## config.mk

```make
export PLATFORM = ihp-sg13g2
export DESIGN_NAME = lif_scheduler
export DESIGN_NICKNAME = d
export VERILOG_FILES = /design/src/rtl/lif_sched_pkg.sv /design/src/rtl/lif_scheduler_update.sv /design/src/rtl/lif_scheduler.sv
export SDC_FILE = /design/constraint.sdc
export NUM_CORES = 1
export LEC_CHECK = 0
export CORE_AREA = 18 18 135 196
export CTS_BUF_LIST = sg13g2_buf_8
export DETAILED_ROUTE_END_ITERATION = 10
export DIE_AREA = 0 0 153 214
export DONT_BUFFER_PORTS = 1
export HOLD_SLACK_MARGIN = 0.05
export PLACE_DENSITY = 0.69
export SYNTH_ARGS = -nofsm -noshare
export SYNTH_HDL_FRONTEND = slang
export SYNTH_SLANG_ARGS = --single-unit
```

## constraint.sdc

```tcl
create_clock -name clk -period 1.6 [get_ports clk]
set_input_delay 0.16 -clock clk [delete_from_list [all_inputs] [get_ports clk]]
set_output_delay 0.16 -clock clk [all_outputs]
set_load 0.03 [all_outputs]
```

## src/rtl/lif_sched_pkg.sv

```systemverilog
// Shared definitions for the LIF neuron scheduler: FSM encoding and the
// default firing threshold / leak shift.
package lif_sched_pkg;

    typedef enum logic [1:0] {
        ST_IDLE = 2'd0,
        ST_RUN  = 2'd1,
        ST_DONE = 2'd2
    } sched_state_t;

    localparam logic [7:0] DEF_THRESHOLD   = 8'd200;
    localparam int         DEF_DECAY_SHIFT = 1;

endpackage

```

## src/rtl/lif_scheduler_update.sv

```systemverilog
// Combinational leaky-integrate-and-fire update for one neuron:
// leak by right shift, add input current with saturation at 255,
// fire and reset the membrane to 0 when the threshold is reached.
module lif_update #(
    parameter logic [7:0] THRESHOLD   = 8'd200,
    parameter int         DECAY_SHIFT = 1
) (
    input  logic [7:0] state_in,
    input  logic [7:0] current,
    output logic [7:0] state_next,
    output logic       spike
);

    logic [8:0] sum9;
    logic [7:0] sum_sat;

    // Leak, integrate, saturate, then compare against the threshold.
    always_comb begin
        sum9       = {1'b0, (state_in >> DECAY_SHIFT)} + {1'b0, current};
        sum_sat    = sum9[8] ? 8'hFF : sum9[7:0];
        spike      = (sum_sat >= THRESHOLD);
        state_next = spike ? 8'd0 : sum_sat;
    end

endmodule

```

## src/rtl/lif_scheduler.sv

```systemverilog
// Time-multiplexed LIF scheduler: one update datapath sweeps N_NEURONS
// virtual neurons per timestep (tick). Spikes of a sweep are published on
// spike_vec with a one-cycle spike_valid pulse. Ticks arriving while busy
// are dropped and recorded in the sticky overrun flag.
// Optional build macro: LIF_SCHED_REFRACTORY_EN adds a per-neuron
// refractory bit that suppresses the update following a spike.
// fsm_state exposes the FSM encoding for debug and checker binding.
module lif_scheduler
    import lif_sched_pkg::*;
#(
    parameter int         N_NEURONS   = 4,
    parameter logic [7:0] THRESHOLD   = DEF_THRESHOLD,
    parameter int         DECAY_SHIFT = DEF_DECAY_SHIFT,
    localparam int        AW          = $clog2(N_NEURONS)
) (
    input  logic                 clk,
    input  logic                 rst,
    input  logic                 tick,
    input  logic                 wr_en,
    input  logic [AW-1:0]        wr_addr,
    input  logic [7:0]           wr_data,
    input  logic [AW-1:0]        rd_addr,
    output logic [7:0]           state_out,
    output logic [N_NEURONS-1:0] spike_vec,
    output logic                 spike_valid,
    output logic                 busy,
    output logic                 overrun,
    output sched_state_t         fsm_state
);

    localparam logic [AW-1:0] LAST_IDX = AW'(N_NEURONS - 1);

    sched_state_t         state_q, state_d;
    logic [AW-1:0]        idx_q;
    logic [7:0]           mem_q [N_NEURONS];
    logic [7:0]           cur_q [N_NEURONS];
    logic [N_NEURONS-1:0] acc_q;
`ifdef LIF_SCHED_REFRACTORY_EN
    logic [N_NEURONS-1:0] refr_q;
`endif

    logic [7:0] upd_state;
    logic       upd_spike;

    lif_update #(
        .THRESHOLD   (THRESHOLD),
        .DECAY_SHIFT (DECAY_SHIFT)
    ) u_update (
        .state_in   (mem_q[idx_q]),
        .current    (cur_q[idx_q]),
        .state_next (upd_state),
        .spike      (upd_spike)
    );

    assign busy      = (state_q != ST_IDLE);
    assign state_out = mem_q[rd_addr];
    assign fsm_state = state_q;

    // Next-state logic: start on tick, sweep every index once, publish, return.
    always_comb begin
        state_d = state_q;
        case (state_q)
            ST_IDLE: if (tick) state_d = ST_RUN;
            ST_RUN:  if (idx_q == LAST_IDX) state_d = ST_DONE;
            ST_DONE: state_d = ST_IDLE;
            default: state_d = ST_IDLE;
        endcase
    end

    // State register, sweep datapath, register files and output registers.
    always_ff @(posedge clk) begin
        if (rst) begin
            state_q     <= ST_IDLE;
            idx_q       <= '0;
            acc_q       <= '0;
            spike_vec   <= '0;
            spike_valid <= 1'b0;
            overrun     <= 1'b0;
            for (int i = 0; i < N_NEURONS; i++) begin
                mem_q[i] <= 8'd0;
                cur_q[i] <= 8'd0;
            end
`ifdef LIF_SCHED_REFRACTORY_EN
            refr_q <= '0;
`endif
        end else begin
            state_q     <= state_d;
            spike_valid <= (state_q == ST_DONE);
            if (tick && busy) overrun <= 1'b1;

            case (state_q)
                ST_IDLE: begin
                    if (tick) begin
                        idx_q <= '0;
                        acc_q <= '0;
                    end
                end
                ST_RUN: begin
`ifdef LIF_SCHED_REFRACTORY_EN
                    if (refr_q[idx_q]) begin
                        mem_q[idx_q]  <= 8'd0;
                        acc_q[idx_q]  <= 1'b0;
                        refr_q[idx_q] <= 1'b0;
                    end else begin
                        mem_q[idx_q]  <= upd_state;
                        acc_q[idx_q]  <= upd_spike;
                        refr_q[idx_q] <= upd_spike;
                    end
`else
                    mem_q[idx_q] <= upd_state;
                    acc_q[idx_q] <= upd_spike;
`endif
                    idx_q <= idx_q + 1'b1;
                end
                ST_DONE: spike_vec <= acc_q;
                default: ;
            endcase

            // The update above reads the pre-edge current, so a same-cycle
            // write to the active neuron only affects the next timestep.
            if (wr_en) cur_q[wr_addr] <= wr_data;
        end
    end

endmodule

```

## ihp-sg13g2_excerpts/config.mk

```make
# Excerpt of ihp-sg13g2/config.mk
# The design's config.mk overrides what is set with ?=.
export DONT_USE_CELLS += \
sg13g2_lgcp_1 \
sg13g2_sighold \
sg13g2_slgcp_1 \
sg13g2_dfrbp_2
export IO_PLACER_V ?= Metal2
export IO_PLACER_H ?= Metal3
export MIN_ROUTING_LAYER    ?= Metal2
export MAX_ROUTING_LAYER    ?= Metal5
```

## ihp-sg13g2_excerpts/tech.lef

```lef
# Excerpt of ihp-sg13g2/lef/sg13g2_tech.lef
LAYER Metal2
  TYPE ROUTING ;
  DIRECTION VERTICAL ;
  PITCH 0.48 ;
  WIDTH 0.20 ;
END Metal2
LAYER Metal3
  TYPE ROUTING ;
  DIRECTION HORIZONTAL ;
  PITCH 0.42 ;
  WIDTH 0.20 ;
END Metal3
LAYER Metal4
  TYPE ROUTING ;
  DIRECTION VERTICAL ;
  PITCH 0.48 ;
  WIDTH 0.20 ;
END Metal4
LAYER Metal5
  TYPE ROUTING ;
  DIRECTION HORIZONTAL ;
  PITCH 0.42 ;
  WIDTH 0.20 ;
END Metal5
# Excerpt of ihp-sg13g2/lef/sg13g2_stdcell.lef
SITE CoreSite
  CLASS CORE ;
  SIZE 0.48 BY 3.78 ;
END CoreSite
```

## ihp-sg13g2_excerpts/setRC.tcl

```tcl
# Excerpt of ihp-sg13g2/setRC.tcl
# Resistance in kohm and capacitance in pF, per um of wire. Final timing uses extracted values instead.
set_layer_rc -layer Metal2 -resistance 2.53519E-03 -capacitance 1.69121E-04
set_layer_rc -layer Metal3 -resistance 1.54329E-03 -capacitance 1.82832E-04
set_layer_rc -layer Metal4 -resistance 6.31424E-04 -capacitance 1.66454E-04
set_layer_rc -layer Metal5 -resistance 6.84051E-04 -capacitance 8.57431E-05
set_wire_rc -signal -resistance 2.07259E-03 -capacitance 1.73072E-04
set_wire_rc -clock -resistance 2.48603E-03 -capacitance 1.44812E-04
```

## ihp-sg13g2_excerpts/cells.lib

```liberty
/* An excerpt, not the whole library; the values are those that the flow read. Cells: for some kinds
   of gate, the type with the most total area after synthesis of run 1. Some cells of the worst
   setup path after synthesis of run 1 are included. Delay tables are given for some arcs of that
   path, cut to the rows and columns near its slews and loads. Of an arc's conditions, only those
   that set its delay on the path are kept. Further tables are examples, with their first few index
   points only. Other cells, attributes and tables are omitted. */
/* ihp-sg13g2/lib/sg13g2_stdcell_typ_1p20V_25C.lib */
library (sg13g2_stdcell_typ_1p20V_25C) {
  delay_model : table_lookup;
  capacitive_load_unit (1,pf);
  leakage_power_unit : "1pW";
  time_unit : "1ns";
  voltage_unit : "1V";
  input_threshold_pct_fall : 50;
  input_threshold_pct_rise : 50;
  nom_temperature : 25;
  nom_voltage : 1.2;
  output_threshold_pct_fall : 50;
  output_threshold_pct_rise : 50;
  slew_lower_threshold_pct_fall : 20;
  slew_lower_threshold_pct_rise : 20;
  slew_upper_threshold_pct_fall : 80;
  slew_upper_threshold_pct_rise : 80;
  operating_conditions (sg13g2_stdcell_typ_1p20V_25C) {
    process : 1;
    temperature : 25;
    voltage : 1.2;
  }
  lu_table_template (TIMING_DELAY_7x7ds1) {
    variable_1 : input_net_transition;
    variable_2 : total_output_net_capacitance;
  }
  power_lut_template (passive_POWER_7x1ds1) {
    variable_1 : input_transition_time;
  }
  cell (sg13g2_buf_16) {
    area : 45.36;
    pin (X) {
      direction : "output";
      function : "A";
      max_capacitance : 4.8;
      timing () {
        related_pin : "A";
        timing_sense : positive_unate;
        timing_type : combinational;
        cell_rise (TIMING_DELAY_7x7ds1) {
          index_1 ("0.0186, 0.0966");
          index_2 ("0.001, 0.3744");
          values ( \
            "0.0559696, 0.129942", \
            "0.09361, 0.168776" \
          );
        }
      }
    }
    pin (A) {
      direction : "input";
      capacitance : 0.0170499;
    }
  }
  cell (sg13g2_dfrbpq_1) {
    area : 48.9888;
    cell_leakage_power : 510.516;
    pin (Q) {
      direction : "output";
      function : "IQ";
      max_capacitance : 0.3;
      timing () {
        related_pin : "CLK";
        timing_sense : non_unate;
        timing_type : rising_edge;
        cell_rise (TIMING_DELAY_7x7ds1) {
          index_1 ("0.0186, 0.0966, 0.174");
          index_2 ("0.001, 0.0234");
          values ( \
            "0.156312, 0.221556", \
            "0.193883, 0.259702", \
            "0.219552, 0.28525" \
          );
        }
      }
    }
    pin (CLK) {
      direction : "input";
      capacitance : 0.00276968;
      internal_power () {
        rise_power (passive_POWER_7x1ds1) {
          index_1 ("0.0186, 0.0966, 0.174");
          values ( \
            "0.0110468, 0.0106605, 0.0106869" \
          );
        }
      }
    }
    pin (D) {
      direction : "input";
      capacitance : 0.00141962;
    }
    pin (RESET_B) {
      direction : "input";
      capacitance : 0.00508666;
    }
    ff (IQ,IQN) {
      clear : "RESET_B'";
      clocked_on : "CLK";
      next_state : "D";
    }
  }
  cell (sg13g2_mux2_2) {
    area : 19.9584;
    pin (X) {
      direction : "output";
      function : "(!S*A0)+(S*A1)";
      max_capacitance : 0.6;
      timing () {
        related_pin : "S";
        timing_sense : negative_unate;
        timing_type : combinational;
        when : "(A0 * !A1)";
        cell_fall (TIMING_DELAY_7x7ds1) {
          index_1 ("0.0186, 0.0966");
          index_2 ("0.001, 0.0468");
          values ( \
            "0.15996, 0.238554", \
            "0.193317, 0.272163" \
          );
        }
      }
    }
    pin (A0) {
      direction : "input";
      capacitance : 0.00277208;
    }
    pin (A1) {
      direction : "input";
      capacitance : 0.00287527;
    }
    pin (S) {
      direction : "input";
      capacitance : 0.00504218;
    }
  }
  cell (sg13g2_mux4_1) {
    area : 38.1024;
    cell_leakage_power : 464.975;
    pin (X) {
      direction : "output";
      function : "(A0*(!S0*!S1))+(A1*(S0*!S1))+(A2*(!S0*S1))+(A3*(S0*S1))";
      max_capacitance : 0.3;
    }
    pin (A0) {
      direction : "input";
      capacitance : 0.0027824;
    }
    pin (A1) {
      direction : "input";
      capacitance : 0.00275974;
    }
    pin (A2) {
      direction : "input";
      capacitance : 0.00278105;
    }
    pin (A3) {
      direction : "input";
      capacitance : 0.00284281;
    }
    pin (S0) {
      direction : "input";
      capacitance : 0.00824878;
    }
    pin (S1) {
      direction : "input";
      capacitance : 0.00501805;
    }
  }
  cell (sg13g2_nand2_1) {
    area : 7.2576;
    cell_leakage_power : 81.2456;
    pin (Y) {
      direction : "output";
      function : "!(A*B)";
      max_capacitance : 0.3;
    }
    pin (A) {
      direction : "input";
      capacitance : 0.00288593;
    }
    pin (B) {
      direction : "input";
      capacitance : 0.00297812;
    }
  }
  cell (sg13g2_nand3_1) {
    area : 9.072;
    pin (Y) {
      direction : "output";
      function : "!(A*B*C)";
      max_capacitance : 0.3;
      timing () {
        related_pin : "C";
        timing_sense : negative_unate;
        timing_type : combinational;
        cell_rise (TIMING_DELAY_7x7ds1) {
          index_1 ("0.0186, 0.0966, 0.174");
          index_2 ("0.001, 0.0234");
          values ( \
            "0.0313866, 0.0958941", \
            "0.0617536, 0.139592", \
            "0.0792797, 0.175198" \
          );
        }
      }
    }
    pin (A) {
      direction : "input";
      capacitance : 0.00287977;
    }
    pin (B) {
      direction : "input";
      capacitance : 0.00300949;
    }
    pin (C) {
      direction : "input";
      capacitance : 0.00297917;
    }
  }
  cell (sg13g2_nor2b_1) {
    area : 9.072;
    cell_leakage_power : 130.258;
    pin (Y) {
      direction : "output";
      function : "!(A+!B_N)";
      max_capacitance : 0.3;
    }
    pin (A) {
      direction : "input";
      capacitance : 0.00292348;
    }
    pin (B_N) {
      direction : "input";
      capacitance : 0.00226593;
    }
  }
  cell (sg13g2_nor3_2) {
    area : 16.3296;
    pin (Y) {
      direction : "output";
      function : "!(A+B+C)";
      max_capacitance : 0.6;
      timing () {
        related_pin : "A";
        timing_sense : negative_unate;
        timing_type : combinational;
        cell_rise (TIMING_DELAY_7x7ds1) {
          index_1 ("0.0186, 0.0966");
          index_2 ("0.001, 0.0468, 0.078");
          values ( \
            "0.0698204, 0.274513, 0.411829", \
            "0.0948904, 0.301871, 0.439684" \
          );
        }
      }
    }
    pin (A) {
      direction : "input";
      capacitance : 0.00575969;
    }
    pin (B) {
      direction : "input";
      capacitance : 0.0057518;
    }
    pin (C) {
      direction : "input";
      capacitance : 0.00557185;
    }
  }
  cell (sg13g2_o21ai_1) {
    area : 9.072;
    cell_leakage_power : 126.64;
    pin (Y) {
      direction : "output";
      function : "!((A1+A2)*B1)";
      max_capacitance : 0.3;
      timing () {
        related_pin : "A1";
        timing_sense : negative_unate;
        timing_type : combinational;
        cell_fall (TIMING_DELAY_7x7ds1) {
          index_1 ("0.174, 0.3294");
          index_2 ("0.001, 0.0234");
          values ( \
            "0.089886, 0.206298", \
            "0.11147, 0.254549" \
          );
        }
      }
    }
    pin (A1) {
      direction : "input";
      capacitance : 0.00337155;
    }
    pin (A2) {
      direction : "input";
      capacitance : 0.0033406;
    }
    pin (B1) {
      direction : "input";
      capacitance : 0.00320963;
    }
  }
}
```

## Cells and area after synthesis of run 1, for the excerpt's cell types

Instances and area:

| library cell | number | area of all instances (µm²) |
|---|---|---|
| dfrbpq_1 | 80 | 3919.1 |
| mux4_1 | 23 | 876.4 |
| o21ai_1 | 60 | 544.3 |
| nand2_1 | 68 | 493.5 |
| nor2b_1 | 23 | 208.7 |
| buf_16 | 2 | 90.7 |
| nand3_1 | 6 | 54.4 |
| nor3_2 | 2 | 32.7 |
| mux2_2 | 1 | 20.0 |
| other types (30) | 161 | 1756.3 |
| all cells | 426 | 7996.0 |

## Slew, load and delay along the worst setup path after synthesis of run 1

Ideal clock, no wire load.

| start of the path | value |
|---|---|
| path type | reg-to-reg |
| clock arrival at the launching flip-flop | 0.0000 ns |

Arc by arc:

| library cell | pins | edge in and out | input transition (ns) | fanout | load (pF) | arc delay (ns) |
|---|---|---|---|---|---|---|
| dfrbpq_1 | CLK to Q | rise to rise | 0.0000 | 1 | 0.0173 | 0.1948 |
| buf_16 | A to X | rise to rise | 0.0798 | 6 | 0.0665 | 0.0987 |
| buf_16 | A to X | rise to rise | 0.0329 | 10 | 0.0983 | 0.0822 |
| mux4_1 | S0 to X | rise to fall | 0.0387 | 4 | 0.0142 | 0.2527 |
| nand3_1 | C to Y | fall to rise | 0.0727 | 2 | 0.0062 | 0.0697 |
| nand4_1 | C to Y | rise to fall | 0.0548 | 3 | 0.0112 | 0.1732 |
| nand2_2 | A to Y | fall to rise | 0.1586 | 4 | 0.0172 | 0.0850 |
| mux2_2 | S to X | rise to fall | 0.0690 | 1 | 0.0058 | 0.1898 |
| nor3_2 | A to Y | fall to rise | 0.0412 | 6 | 0.0231 | 0.1760 |
| o21ai_1 | A1 to Y | rise to fall | 0.1826 | 1 | 0.0036 | 0.1045 |
| buf_4 | A to X | fall to fall | 0.0597 | 8 | 0.0260 | 0.0996 |
| o21ai_1 | A1 to Y | fall to rise | 0.0358 | 1 | 0.0014 | 0.0760 |

| at the end point | value |
|---|---|
| arrival | 1.6021 ns |
| data required time | 1.4699 ns |
| slack | -0.1322 ns |

==> qor.json, run 1 <==
{
  "worst_r2r_path_depth": 12,
  "capturing_instance_or_port_of_the_critical_path": "mem_q[1][4]",
  "holdCritPathClass": "input port to register",
  "arrival_ps": 1950,
  "flow.area_growth_from_synthesis_pct": 23.5,
  "finalWorstPathRequiredPeriod_ps": 1850,
  "cts.sinks": 80,
  "ir_worst_vdd_v": 0.00700,
  "post_route_clock_period_utilization_pct": 116,
  "synth_warnings": 1,
  "detailedRoute.firstPassIterationCount": 6,
  "pin_count": 33,
  "leading_cell_types_by_count_after_synthesis": "sg13g2_dfrbpq_1, sg13g2_nand2_1, sg13g2_o21ai_1, sg13g2_mux4_1, sg13g2_nor2b_1",
  "number_of_port_buffers": 0,
  "detailed_route_iter0_violations": 201,
  "num_tap_cells": 0,
  "critical_path.max_fanout": 8,
  "critical_path.reg2reg.endpoint": "mem_q[1][4]",
  "setup_violations": 36,
  "synthMostInstantiatedCell": "sg13g2_dfrbpq_1",
  "fillCellCount": 1184,
  "ctsLongestPathBuffers": 2,
  "dieArea_mm2": 0.0327,
  "grt_max_degree": 45,
  "timing_worst_setup_path_type": "register to register",
  "critPathRequiredTime_ps": 1700,
  "final-instance-count-excl-fill": 620,
  "power.density_mw_per_mm2": 457,
  "wire_length_of_the_first_global_routing_pass_mm": 23.7,
  "final_design_area_no_fill_mm2": 0.00987,
  "start_util_pct": 39.4,
  "fin_nets": 623,
  "clkSlewWorstSetupHoldPaths_ps": 30,
  "cts.root.buffer_cell": "sg13g2_buf_8",
  "synth.top_cells.by_area": "sg13g2_dfrbpq_1, sg13g2_mux4_1, sg13g2_o21ai_1, sg13g2_nand2_1, sg13g2_mux2_1",
  "max_cap_violations": 0,
  "ys_types": 39,
  "initial_antenna_violation_count": 0,
  "wl_mm": 15.0,
  "number_of_cells_after_detailed_placement": 561,
  "gp_congestion": 0.473,
  "tritoncts": "done",
  "timing.final.max_slew_violations": 0,
  "final_core_utilization_pct": 48.7,
  "synth_seq_cells": 80,
  "core-area_mm2": 0.0203,
  "die_x_um": 153,
  "synthDominantCellAreaShare_pct": 49.0,
  "fmaxAchievable_mhz": 540,
  "route.detailed.wl_per_inst_um": 24.1,
  "drive_above_1_share_pct": 9.52,
  "post_synth_inst_count": 426,
  "post-layout-total-power_mw": 4.51,
  "global_route.usage.total_pct": 6.50,
  "placement.cell_area_mm2": 0.00899,
  "finalWorstSetupSlack_ps": -251,
  "clkLatencyLatePin_ps": 230,
  "setup.reg_to_reg.worst_slack_ps": -250,
  "cts_max_level": 4,
  "synth_area_mm2": 0.00800,
  "worstMarginPinSlew_ps": 471,
  "dpl.hpwl_mm": 11.2,
  "maxSlewHeadroom_pct": 81.2,
  "syn_avg_cell_area_um2": 18.8,
  "global_route.overflow_total": 0,
  "cts_made_buffers": 17,
  "ys_seq_area_share_pct": 49.0,
  "floorplan.rows": 46,
  "status": "complete, but fails checks",
  "clock_skew_ps": 3.94,
  "setup.worst_path.end_class": "register",
  "worstSetupStartpointType": "register",
  "rsz_0062_raised_after_global_routing": "true",
  "grt_pass1_vias": 3663,
  "synth_top_cell_by_area": "sg13g2_dfrbpq_1",
  "floorplan.die.height_um": 214,
  "failing_checks": "max-fanout violations, negative setup slack",
  "antenna_left": 0,
  "leakage_power_total_nw": 703,
  "post-place-ws_ps": -280,
  "drc_markers": 0,
  "vias_per_cell": 5.71,
  "final_hold_viol_count": 0,
  "diodes": 0,
  "synthFlopType": "sg13g2_dfrbpq_1",
  "routed_via_count": 3540,
  "fanout_violations": 1
}
-- through the flow --
step,hold slack [ps],TNS [ps]
floorplan,256,-2700
global placement,237,-7840
detailed placement,233,-8900
CTS,50.4,-7490
global route,50.1,-12790
finish,64.9,-7880
-- flip-flops by register name (all words and copies together), names as in the netlist, named ones only --
signal / count
acc_q: 4
cur_q: 32
fsm_state: 2
idx_q: 2
mem_q: 32
overrun: 1
spike_valid: 1
spike_vec: 4
-- metal layers --
metal | wire length (um) | share of wire (%) | vias to the layer above | track usage (%)
Metal1 | - | - | 1863 | -
Metal2 | 8710 | 58 | 1592 | 18.1
Metal3 | 5730 | 38 | 85 | 8.90
Metal4 | 521 | 3.5 | 0 | 0.284
Metal5 | 0 | 0 | - | 0
-- what timing repair did --
action | 4_1_cts | 5_1_grt
pin swaps | 8 | 13
hold buffers | 10 | 3
setup endpoints to repair | 36 | 36
setup buffers | 2 | 11
gates cloned | 0 | 0
endpoints found under the hold margin | 39 | 3
gates resized for setup | 5 | 7
-- power breakdown --
part / total (mW) / internal, mW / switching (mW)
sequential: 2.80 / 2.77 / 0.0226
clock: 1.36 / 0.801 / 0.554
combinational: 0.356 / 0.194 / 0.162
-- layout make-up --
class,instances,area [um2],area share (%)
clock buffer,17,401,4.06
clock inverter,15,81.6,0.827
inverter,9,50.8,0.515
multi-input combinational,307,3660,37.1
sequential,80,3920,39.7
tie,80,581,5.88
timing repair buffer,112,1170,11.9
-- worst min-delay path by stage --
stage	from	end	slack [ps]	depth (start not counted)
global placement	rst	spike_vec[1]	240	1
global route	wr_data[5]	cur_q[1][5]	50	1
detailed placement	rst	overrun	230	1
finish	wr_data[5]	cur_q[1][5]	60	1
CTS	wr_data[5]	cur_q[1][5]	50	1
floorplan	wr_data[0]	cur_q[0][0]	260	2
-- placed cells by master, fill, tap and decap left out, types with 2 or more instances in the layout --
cell type / instances
sg13g2_a21o_1: 3
sg13g2_a21oi_1: 17
sg13g2_a21oi_2: 4
sg13g2_a221oi_1: 3
sg13g2_and2_1: 7
sg13g2_and2_2: 2
sg13g2_buf_1: 79
sg13g2_buf_16: 2
sg13g2_buf_2: 7
sg13g2_buf_4: 3
sg13g2_buf_8: 25
sg13g2_dfrbpq_1: 78
sg13g2_dfrbpq_2: 2
sg13g2_dlygate4sd3_1: 13
sg13g2_inv_1: 23
sg13g2_mux2_1: 20
sg13g2_mux4_1: 23
sg13g2_nand2_1: 66
sg13g2_nand2_2: 4
sg13g2_nand2b_1: 21
sg13g2_nand3_1: 6
sg13g2_nand3b_1: 2
sg13g2_nor2_1: 16
sg13g2_nor2_2: 3
sg13g2_nor2b_1: 23
sg13g2_nor3_1: 6
sg13g2_nor3_2: 2
sg13g2_nor4_1: 2
sg13g2_o21ai_1: 60
sg13g2_tiehi: 80
sg13g2_xnor2_1: 6
sg13g2_xor2_1: 3
-- cell families (layout without fill, tap and decap cells) --
kind of cell | Yosys count | in the layout | share of synthesized area (%)
buffers and inverters | 38 | 153 | 5.40
other | 1 | 80 | 0.0908
AOI/OAI and AO/OA | 89 | 89 | 10.7
muxes | 44 | 44 | 15.7
and+or+nand+nor | 165 | 165 | 17.4
DFF | 80 | 80 | 49.0
xor gates and xnor gates | 9 | 9 | 1.63
-- critical path, stage by stage (launching register included) --
cell and delay (ps):
sg13g2_dfrbpq_2 220, sg13g2_buf_16 100, sg13g2_buf_16 70, sg13g2_mux4_1 250, sg13g2_xor2_1 130, sg13g2_a221oi_1 170, sg13g2_a21o_1 120, sg13g2_a221oi_1 40
sg13g2_buf_2 100, sg13g2_nor3_2 160, sg13g2_o21ai_1 150, sg13g2_buf_8 120, sg13g2_o21ai_1 80
No activity file was read; power rests on OpenSTA's default activity.
==> run 2, diff against run 1 <==
--- a/config.mk
+++ b/config.mk
@@ -10,6 +10,7 @@
 export DETAILED_ROUTE_END_ITERATION = 10
 export DIE_AREA = 0 0 153 214
 export DONT_BUFFER_PORTS = 1
+export GPL_TIMING_DRIVEN = 0
 export HOLD_SLACK_MARGIN = 0.05
 export PLACE_DENSITY = 0.69
 export SYNTH_ARGS = -nofsm -noshare
==> qor.json, run 2 (synthesis gave the netlist of run 1 again) <==
{
  "setup.worst_path.end_class": {"value": "register", "change": "unchanged"},
  "vias_per_cell": {"value": 5.96, "change": "was 5.71"},
  "clock_skew": {"value": 7.83, "unit": "ps", "change": "was 3.94 ps"},
  "flow.area_growth_from_synthesis": {"value": 20.4, "unit": "%", "change": "was 23.5%"},
  "finalWorstSetupSlack": {"value": -428, "unit": "ps", "change": "was -251 ps"},
  "timing_worst_setup_path_type": {"value": "register to register", "change": "unchanged"},
  "final-instance-count-excl-fill": {"value": 591, "change": "was 620"},
  "dieArea": {"value": 0.0327, "unit": "mm2", "change": "unchanged"},
  "fillCellCount": {"value": 1196, "change": "was 1184"},
  "global_route.usage.total": {"value": 6.80, "unit": "%", "change": "was 6.50%"},
  "max_cap_violations": {"value": 0, "change": "unchanged"},
  "ir_worst_vdd": {"value": 0.00586, "unit": "V", "change": "was 0.00700 V"},
  "tritoncts": {"value": "done", "change": "unchanged"},
  "diodes": {"value": 0, "change": "unchanged"},
  "arrival": {"value": 2130, "unit": "ps", "change": "was 1950 ps"},
  "final_common_cell": {"value": "sg13g2_tiehi", "change": "unchanged"},
  "grt_pass1_vias": {"value": 3421, "change": "was 3663"},
  "cts.sinks": {"value": 80, "change": "unchanged"},
  "timing.critical_path.buf_inv": {"value": 7, "change": "was 4"},
  "post-layout-total-power": {"value": 4.55, "unit": "mW", "change": "was 4.51 mW"},
  "reg.largest.list": {"value": "cur_q x32, mem_q x32", "change": "unchanged"},
  "timing.critical_path.cells": {"value": "buf_16 -> buf_16 -> buf_1 -> mux4_1 -> nand2_2 -> nand4_1 -> buf_1 -> buf_1 -> a221oi_1 -> buf_2 -> a21oi_2 -> nor2_2 -> o21ai_1 -> buf_8 -> o21ai_1", "change": "was buf_16 -> buf_16 -> mux4_1 -> xor2_1 -> a221oi_1 -> a21o_1 -> a221oi_1 -> buf_2 -> nor3_2 -> o21ai_1 -> buf_8 -> o21ai_1"},
  "final_core_utilization": {"value": 47.5, "unit": "%", "change": "was 48.7%"},
  "maxSlewHeadroom": {"value": 80.9, "unit": "%", "change": "was 81.2%"},
  "finalWorstPathRequiredPeriod": {"value": 2030, "unit": "ps", "change": "was 1850 ps"},
  "grt_max_degree": {"value": 17, "change": "was 45"},
  "wire_length_of_the_first_global_routing_pass": {"value": 24.5, "unit": "mm", "change": "was 23.7 mm"},
  "drc_markers": {"value": 0, "change": "unchanged"},
  "dpl.hpwl": {"value": 11.6, "unit": "mm", "change": "was 11.2 mm"},
  "timing.final.max_slew_violations": {"value": 0, "change": "unchanged"},
  "post_route_clock_period_utilization": {"value": 127, "unit": "%", "change": "was 116%"},
  "holdCritPathClass": {"value": "input port to register", "change": "unchanged"},
  "global_route.overflow_total": {"value": 0, "change": "unchanged"},
  "setup_violations": {"value": 36, "change": "unchanged"},
  "cts.root.buffer_cell": {"value": "sg13g2_buf_8", "change": "unchanged"},
  "worst_path_max_delay_cell": {"value": "sg13g2_mux4_1", "change": "unchanged"},
  "worstMarginPinSlew": {"value": 478, "unit": "ps", "change": "was 471 ps"},
  "fanout_violations": {"value": 1, "change": "unchanged"},
  "detailed_route_iter0_violations": {"value": 177, "change": "was 201"},
  "status": {"value": "complete, but fails checks", "change": "unchanged"},
  "rsz_0062_raised_after_global_routing": {"value": "true", "change": "unchanged"},
  "core-area": {"value": 0.0203, "unit": "mm2", "change": "unchanged"},
  "clkLatencyLatePin": {"value": 230, "unit": "ps", "change": "about the same"},
  "ctsLongestPathBuffers": {"value": 2, "change": "unchanged"},
  "drive_above_1_share": {"value": 9.14, "unit": "%", "change": "was 9.52%"},
  "critPathRequiredTime": {"value": 1700, "unit": "ps", "change": "about the same"},
  "cts_max_level": {"value": 4, "change": "unchanged"},
  "die_x": {"value": 153, "unit": "um", "change": "unchanged"},
  "clkSlewWorstSetupHoldPaths": {"value": 30, "unit": "ps", "change": "about the same"},
  "wl": {"value": 15.9, "unit": "mm", "change": "was 15.0 mm"},
  "start_util": {"value": 39.4, "unit": "%", "change": "unchanged"},
  "fmaxAchievable": {"value": 493, "unit": "MHz", "change": "was 540 MHz"},
  "crit_path_frequent_cell": "sg13g2_buf_1",
  "cts_made_buffers": {"value": 17, "change": "unchanged"},
  "setup.reg_to_reg.worst_slack": {"value": -430, "unit": "ps", "change": "was -250 ps"},
  "num_tap_cells": {"value": 0, "change": "unchanged"},
  "critical_path.max_fanout": {"value": 8, "change": "unchanged"},
  "antenna_left": {"value": 0, "change": "unchanged"},
  "fin_nets": {"value": 594, "change": "was 623"},
  "pin_count": {"value": 33, "change": "unchanged"},
  "failing_checks": {"value": "max-fanout violations, negative setup slack", "change": "unchanged"},
  "route.detailed.wl_per_inst": {"value": 26.9, "unit": "um", "change": "was 24.1 um"},
  "final_hold_viol_count": {"value": 0, "change": "unchanged"},
  "worst_r2r_path_depth": {"value": 15, "change": "was 12"},
  "routed_via_count": {"value": 3520, "change": "was 3540"},
  "gp_congestion": {"value": 0.464, "change": "was 0.473"},
  "critPathMaxStageDelay": {"value": 270, "unit": "ps", "change": "was 250 ps"},
  "min_delay_worst_endpoint": {"value": "acc_q[3]", "change": "was cur_q[1][5]"},
  "floorplan.die.height": {"value": 214, "unit": "um", "change": "unchanged"},
  "power.density": {"value": 472, "unit": "mW/mm2", "change": "was 457 mW/mm2"},
  "detailedRoute.firstPassIterationCount": {"value": 4, "change": "was 6"},
  "number_of_cells_after_detailed_placement": {"value": 518, "change": "was 561"},
  "commonest_cells_after_routing_fill_and_taps_aside": {"value": "sg13g2_tiehi, sg13g2_dfrbpq_1, sg13g2_nand2_1", "change": "was sg13g2_tiehi, sg13g2_buf_1, sg13g2_dfrbpq_1"},
  "number_of_port_buffers": {"value": 0, "change": "unchanged"},
  "fin_worst_hold_slack": {"value": 100, "unit": "ps", "change": "was 64.9 ps"},
  "worstSetupStartpointType": {"value": "register", "change": "unchanged"},
  "timing.hold.worst_path_depth": {"value": 3, "change": "was 1"},
  "hp-start": {"value": "tick", "change": "was wr_data[5]"},
  "critical_path.reg2reg.endpoint": {"value": "mem_q[0][6]", "change": "was mem_q[1][4]"},
  "initial_antenna_violation_count": {"value": 0, "change": "unchanged"},
  "post-place-ws": {"value": -897, "unit": "ps", "change": "was -280 ps"},
  "cpLargestDelayFamily": {"value": "buffers and inverters", "change": "was compound AO/OA/AOI/OAI gates"},
  "floorplan.rows": {"value": 46, "change": "unchanged"},
  "leakage_power_total": {"value": 713, "unit": "nW", "change": "was 703 nW"}
}
## run 2: area by class of cell
class,instances,area (um2),share of cell area (%)
repair buffers,55,590,6.12
clock buffers,17,401,4.16
inverters,9,50.8,0.528
plain buffers,28,354,3.67
clock inverters,15,81.6,0.848
flip-flops and latches,80,3920,40.7
tie cells,80,581,6.03
multi-input cells,307,3650,37.9
## run 2: routing by layer
layer / share of wire (%) / wire [um] / GRT usage [%]
Metal3: 36 / 5710 / 8.62
Metal5: 0 / 0 / 0
Metal4: 4.7 / 746 / 0.298
Metal2: 59 / 9470 / 19.8
## run 2: worst max-delay path by stage
stage,end,slack [ps],depth (start not counted)
finish,mem_q[0][6],-430,15
detailed placement,mem_q[2][0],-900,12
floorplan,mem_q[0][6],-90,11
global route,mem_q[0][7],-570,14
global placement,mem_q[1][3],-390,11
CTS,mem_q[2][7],-400,14
## run 2: timing repair
action                                  in CTS  in global routing
endpoints found under the setup margin      36                 46
pin swaps                                    8                 11
gates resized for setup                      7                  6
setup buffers                               20                  9
hold endpoints to repair                    29                  4
hold buffers                                 9                  4
## run 2: power by group
group / internal, mW / switching, mW / total, mW
clock: 0.801 / 0.569 / 1.37
combinational: 0.192 / 0.184 / 0.376
sequential: 2.77 / 0.0249 / 2.80
## run 2: metrics by stage
step,cell area [um2],TNS (ps)
detailed placement,8670,-32430
finish,9630,-14350
global route,9630,-18910
CTS,9510,-13090
global placement,8570,-13050
floorplan,8570,-2700
## run 2: tightest hold or removal path, stage by stage
cell and delay (ps):
sg13g2_nand2_1 50, sg13g2_nand3_1 50, sg13g2_o21ai_1 40
==> run 3, diff against run 2 <==
--- a/config.mk
+++ b/config.mk
@@ -5,14 +5,14 @@
 export SDC_FILE = /design/constraint.sdc
 export NUM_CORES = 1
 export LEC_CHECK = 0
-export CORE_AREA = 18 18 135 196
+export CORE_AREA = 18 18 115 166
 export CTS_BUF_LIST = sg13g2_buf_8
 export DETAILED_ROUTE_END_ITERATION = 10
-export DIE_AREA = 0 0 153 214
+export DIE_AREA = 0 0 133 184
 export DONT_BUFFER_PORTS = 1
-export GPL_TIMING_DRIVEN = 0
+export GPL_TIMING_DRIVEN = 1
 export HOLD_SLACK_MARGIN = 0.05
-export PLACE_DENSITY = 0.69
+export PLACE_DENSITY = 0.91
 export SYNTH_ARGS = -nofsm -noshare
 export SYNTH_HDL_FRONTEND = slang
 export SYNTH_SLANG_ARGS = --single-unit
==> qor.json, run 3 (synthesis gave the netlist of run 1 again) <==
{
  "route.detailed.wl_per_inst": {"value": 25.2, "unit": "um", "change": "was 26.9 um"},
  "max_cap_violations": {"value": 0, "change": "unchanged"},
  "critPathMaxStageDelay": {"value": 270, "unit": "ps", "change": "about the same"},
  "ir_worst_vdd": {"value": 0.0108, "unit": "V", "change": "was 0.00586 V"},
  "power.share.clock": {"value": 29.7, "unit": "%", "change": "was 30.2%"},
  "critPathRequiredTime": {"value": 1700, "unit": "ps", "change": "about the same"},
  "drive_above_1_share": {"value": 9.17, "unit": "%", "change": "was 9.14%"},
  "detailed_route_iter0_violations": {"value": 283, "change": "was 177"},
  "cts.sinks": {"value": 80, "change": "unchanged"},
  "finalWorstPathRequiredPeriod": {"value": 1850, "unit": "ps", "change": "was 2030 ps"},
  "post-layout-total-power": {"value": 4.49, "unit": "mW", "change": "was 4.55 mW"},
  "ctsLongestPathBuffers": {"value": 2, "change": "unchanged"},
  "rsz_0062_raised_after_global_routing": {"value": "true", "change": "unchanged"},
  "tritoncts": {"value": "done", "change": "unchanged"},
  "final_hold_viol_count": {"value": 0, "change": "unchanged"},
  "multi_input_gate_area_in_the_final_layout": {"value": 0.00365, "unit": "mm2", "change": "about the same"},
  "commonest_cells_after_routing_fill_and_taps_aside": {"value": "sg13g2_tiehi, sg13g2_dfrbpq_1, sg13g2_nand2_1", "change": "unchanged"},
  "cts_made_buffers": {"value": 17, "change": "unchanged"},
  "reg.largest.list": {"value": "cur_q x32, mem_q x32", "change": "unchanged"},
  "dpl.hpwl": {"value": 11.3, "unit": "mm", "change": "was 11.6 mm"},
  "flip_flop_and_latch_area": {"value": 0.00392, "unit": "mm2", "change": "about the same"},
  "arrival": {"value": 1950, "unit": "ps", "change": "was 2130 ps"},
  "post-place-ws": {"value": -242, "unit": "ps", "change": "was -897 ps"},
  "fin_worst_hold_slack": {"value": 66.9, "unit": "ps", "change": "was 100 ps"},
  "power.density": {"value": 456, "unit": "mW/mm2", "change": "was 472 mW/mm2"},
  "global_route.overflow_total": {"value": 0, "change": "unchanged"},
  "power_switching": {"value": 0.723, "unit": "mW", "change": "was 0.778 mW"},
  "worstSetupStartpointType": {"value": "register", "change": "unchanged"},
  "setup_violations": {"value": 36, "change": "unchanged"},
  "antenna_left": {"value": 0, "change": "unchanged"},
  "floorplan.die.height": {"value": 184, "unit": "um", "change": "was 214 um"},
  "finalWorstSetupSlack": {"value": -254, "unit": "ps", "change": "was -428 ps"},
  "timing_worst_setup_path_type": {"value": "register to register", "change": "unchanged"},
  "drc_markers": {"value": 0, "change": "unchanged"},
  "fillCellCount": {"value": 604, "change": "was 1196"},
  "sequentialPowerShare": {"value": 62.3, "unit": "%", "change": "was 61.6%"},
  "worst_path_max_delay_cell": {"value": "sg13g2_mux4_1", "change": "unchanged"},
  "maxSlewHeadroom": {"value": 82.2, "unit": "%", "change": "was 80.9%"},
  "grt_pass1_vias": {"value": 3645, "change": "was 3421"},
  "hp-start": {"value": "wr_data[0]", "change": "was tick"},
  "pin_count": {"value": 33, "change": "unchanged"},
  "timing.critical_path.buf_inv": {"value": 3, "change": "was 7"},
  "wl": {"value": 15.4, "unit": "mm", "change": "was 15.9 mm"},
  "flow.area_growth_from_synthesis": {"value": 23.1, "unit": "%", "change": "was 20.4%"},
  "cts_max_level": {"value": 4, "change": "unchanged"},
  "timing.final.max_slew_violations": {"value": 0, "change": "unchanged"},
  "cts.root.buffer_cell": {"value": "sg13g2_buf_8", "change": "unchanged"},
  "clkLatencyLatePin": {"value": 230, "unit": "ps", "change": "about the same"},
  "holdCritPathClass": {"value": "input port to register", "change": "unchanged"},
  "initial_antenna_violation_count": {"value": 0, "change": "unchanged"},
  "routed_via_count": {"value": 3724, "change": "was 3520"},
  "worstMarginPinSlew": {"value": 447, "unit": "ps", "change": "was 478 ps"},
  "start_util": {"value": 57.7, "unit": "%", "change": "was 39.4%"},
  "critical_path.max_fanout": {"value": 8, "change": "unchanged"},
  "core-area": {"value": 0.0139, "unit": "mm2", "change": "was 0.0203 mm2"},
  "fin_tns_setup": {"value": -8110, "unit": "ps", "change": "was -14350 ps"},
  "grt_max_degree": {"value": 49, "change": "was 17"},
  "switching_share": {"value": 16.1, "unit": "%", "change": "was 17.1%"},
  "clkSlewWorstSetupHoldPaths": {"value": 30, "unit": "ps", "change": "about the same"},
  "final_design_area_no_fill": {"value": 0.00985, "unit": "mm2", "change": "was 0.00963 mm2"},
  "status": {"value": "complete, but fails checks", "change": "unchanged"},
  "fin_nets": {"value": 614, "change": "was 594"},
  "detailedRoute.firstPassIterationCount": {"value": 4, "change": "unchanged"},
  "fanout_violations": {"value": 1, "change": "unchanged"},
  "placement.cell_area": {"value": 0.00885, "unit": "mm2", "change": "was 0.00867 mm2"},
  "diodes": {"value": 0, "change": "unchanged"},
  "leakage_power_total": {"value": 319, "unit": "nW", "change": "was 713 nW"},
  "die_x": {"value": 133, "unit": "um", "change": "was 153 um"},
  "dieArea": {"value": 0.0245, "unit": "mm2", "change": "was 0.0327 mm2"},
  "setup.worst_path.end_class": {"value": "register", "change": "unchanged"},
  "vias_per_cell": {"value": 6.09, "change": "was 5.96"},
  "num_tap_cells": {"value": 0, "change": "unchanged"},
  "gp_congestion": {"value": 0.454, "change": "was 0.464"},
  "comb_power_share": {"value": 7.9, "unit": "%", "change": "was 8.3%"},
  "number_of_port_buffers": {"value": 0, "change": "unchanged"},
  "global_route.usage.total": {"value": 9.16, "unit": "%", "change": "was 6.80%"},
  "internal-power": {"value": 3.77, "unit": "mW", "change": "about the same"},
  "fmaxAchievable": {"value": 539, "unit": "MHz", "change": "was 493 MHz"},
  "clock_skew": {"value": 6.33, "unit": "ps", "change": "was 7.83 ps"},
  "timing.critical_path.cells": {"value": "buf_8 -> mux4_1 -> nand3_1 -> nand4_1 -> buf_4 -> a21o_1 -> a221oi_1 -> nor3_2 -> o21ai_1 -> buf_8 -> o21ai_1", "change": "was buf_16 -> buf_16 -> buf_1 -> mux4_1 -> nand2_2 -> nand4_1 -> buf_1 -> buf_1 -> a221oi_1 -> buf_2 -> a21oi_2 -> nor2_2 -> o21ai_1 -> buf_8 -> o21ai_1"},
  "failing_checks": {"value": "max-fanout violations, negative setup slack", "change": "unchanged"},
  "wire_length_of_the_first_global_routing_pass": {"value": 24.6, "unit": "mm", "change": "was 24.5 mm"},
  "cpLargestDelayFamily": {"value": "compound AO/OA/AOI/OAI gates", "change": "was buffers and inverters"},
  "floorplan.rows": {"value": 38, "change": "was 46"},
  "final_common_cell": {"value": "sg13g2_tiehi", "change": "unchanged"},
  "post_route_clock_period_utilization": {"value": 116, "unit": "%", "change": "was 127%"}
}
[run 3: changes by cell type in the layout (fill, tap and decap cells not counted), moves of 2 or more]
cell                  change
sg13g2_nor2_2             +2
sg13g2_buf_4              -4
sg13g2_buf_1             +12
sg13g2_buf_8              +4
sg13g2_dlygate4sd3_1      +8
sg13g2_nor2_1             -2
[run 3: power groups by stage]
stage          registers [mW]  clock network [mW]  logic, mW
5_1_grt                  2.80                1.44      0.383
6_report                 2.80                1.34      0.356
3_5_place_dp             2.83                   0      0.301
2_1_floorplan            2.82                   0      0.268
4_1_cts                  2.80                1.36      0.336
3_3_place_gp             2.82                   0      0.291
[run 3: worst reg2reg max path, delay by kind of cell (launching register included)]
kind	cells	stage delay, ps
and+or+nand+nor	3	320
buffers and inverters	3	340
AOI/OAI and AO/OA	4	600
DFF	1	200
muxes	1	270
[run 3: path summary, 6_finish.rpt]
kind / cells past startpoint / endpoint / slack [ps]
worst max register to register: 11 / mem_q[2][0] / -250
worst min register to register: 2 / cur_q[3][5] / 280
worst max-delay path: 11 / mem_q[2][0] / -250
worst min-delay path: 1 / cur_q[1][0] / 70
[run 3: through the flow]
step,std cells,utilization (%)
after floorplan,505,-
after global placement,545,63.9
after detailed placement,545,63.9
after CTS,599,70.0
after global routing,611,71.1
final,611,71.1
[run 3: per-layer routing]
layer | global-route usage [%] | wire [um] | up-vias
Metal5 | 0 | 0 | -
Metal4 | 0.366 | 998 | 0
Metal3 | 10.6 | 5170 | 149
Metal2 | 28.0 | 9220 | 1729
Metal1 | - | - | 1846
[run 3: cell type report]
| cell class | instances | share of cell area [%] |
|---|---|---|
| inverters | 9 | 0.516 |
| tie cells | 80 | 5.90 |
| repair buffers | 103 | 11.8 |
| clock inverters | 15 | 0.829 |
| clock buffers | 17 | 4.07 |
| multi-input cells | 307 | 37.1 |
| flip-flops and latches | 80 | 39.8 |
[run 3: repair_timing]
item / in CTS / in global routing
hold buffers: 15 / 6
endpoints found under the setup margin: 36 / 36
pin swaps: 7 / 14
endpoints found under the hold margin: 29 / 6
gates resized for setup: 6 / 3
setup buffers: 7 / 7
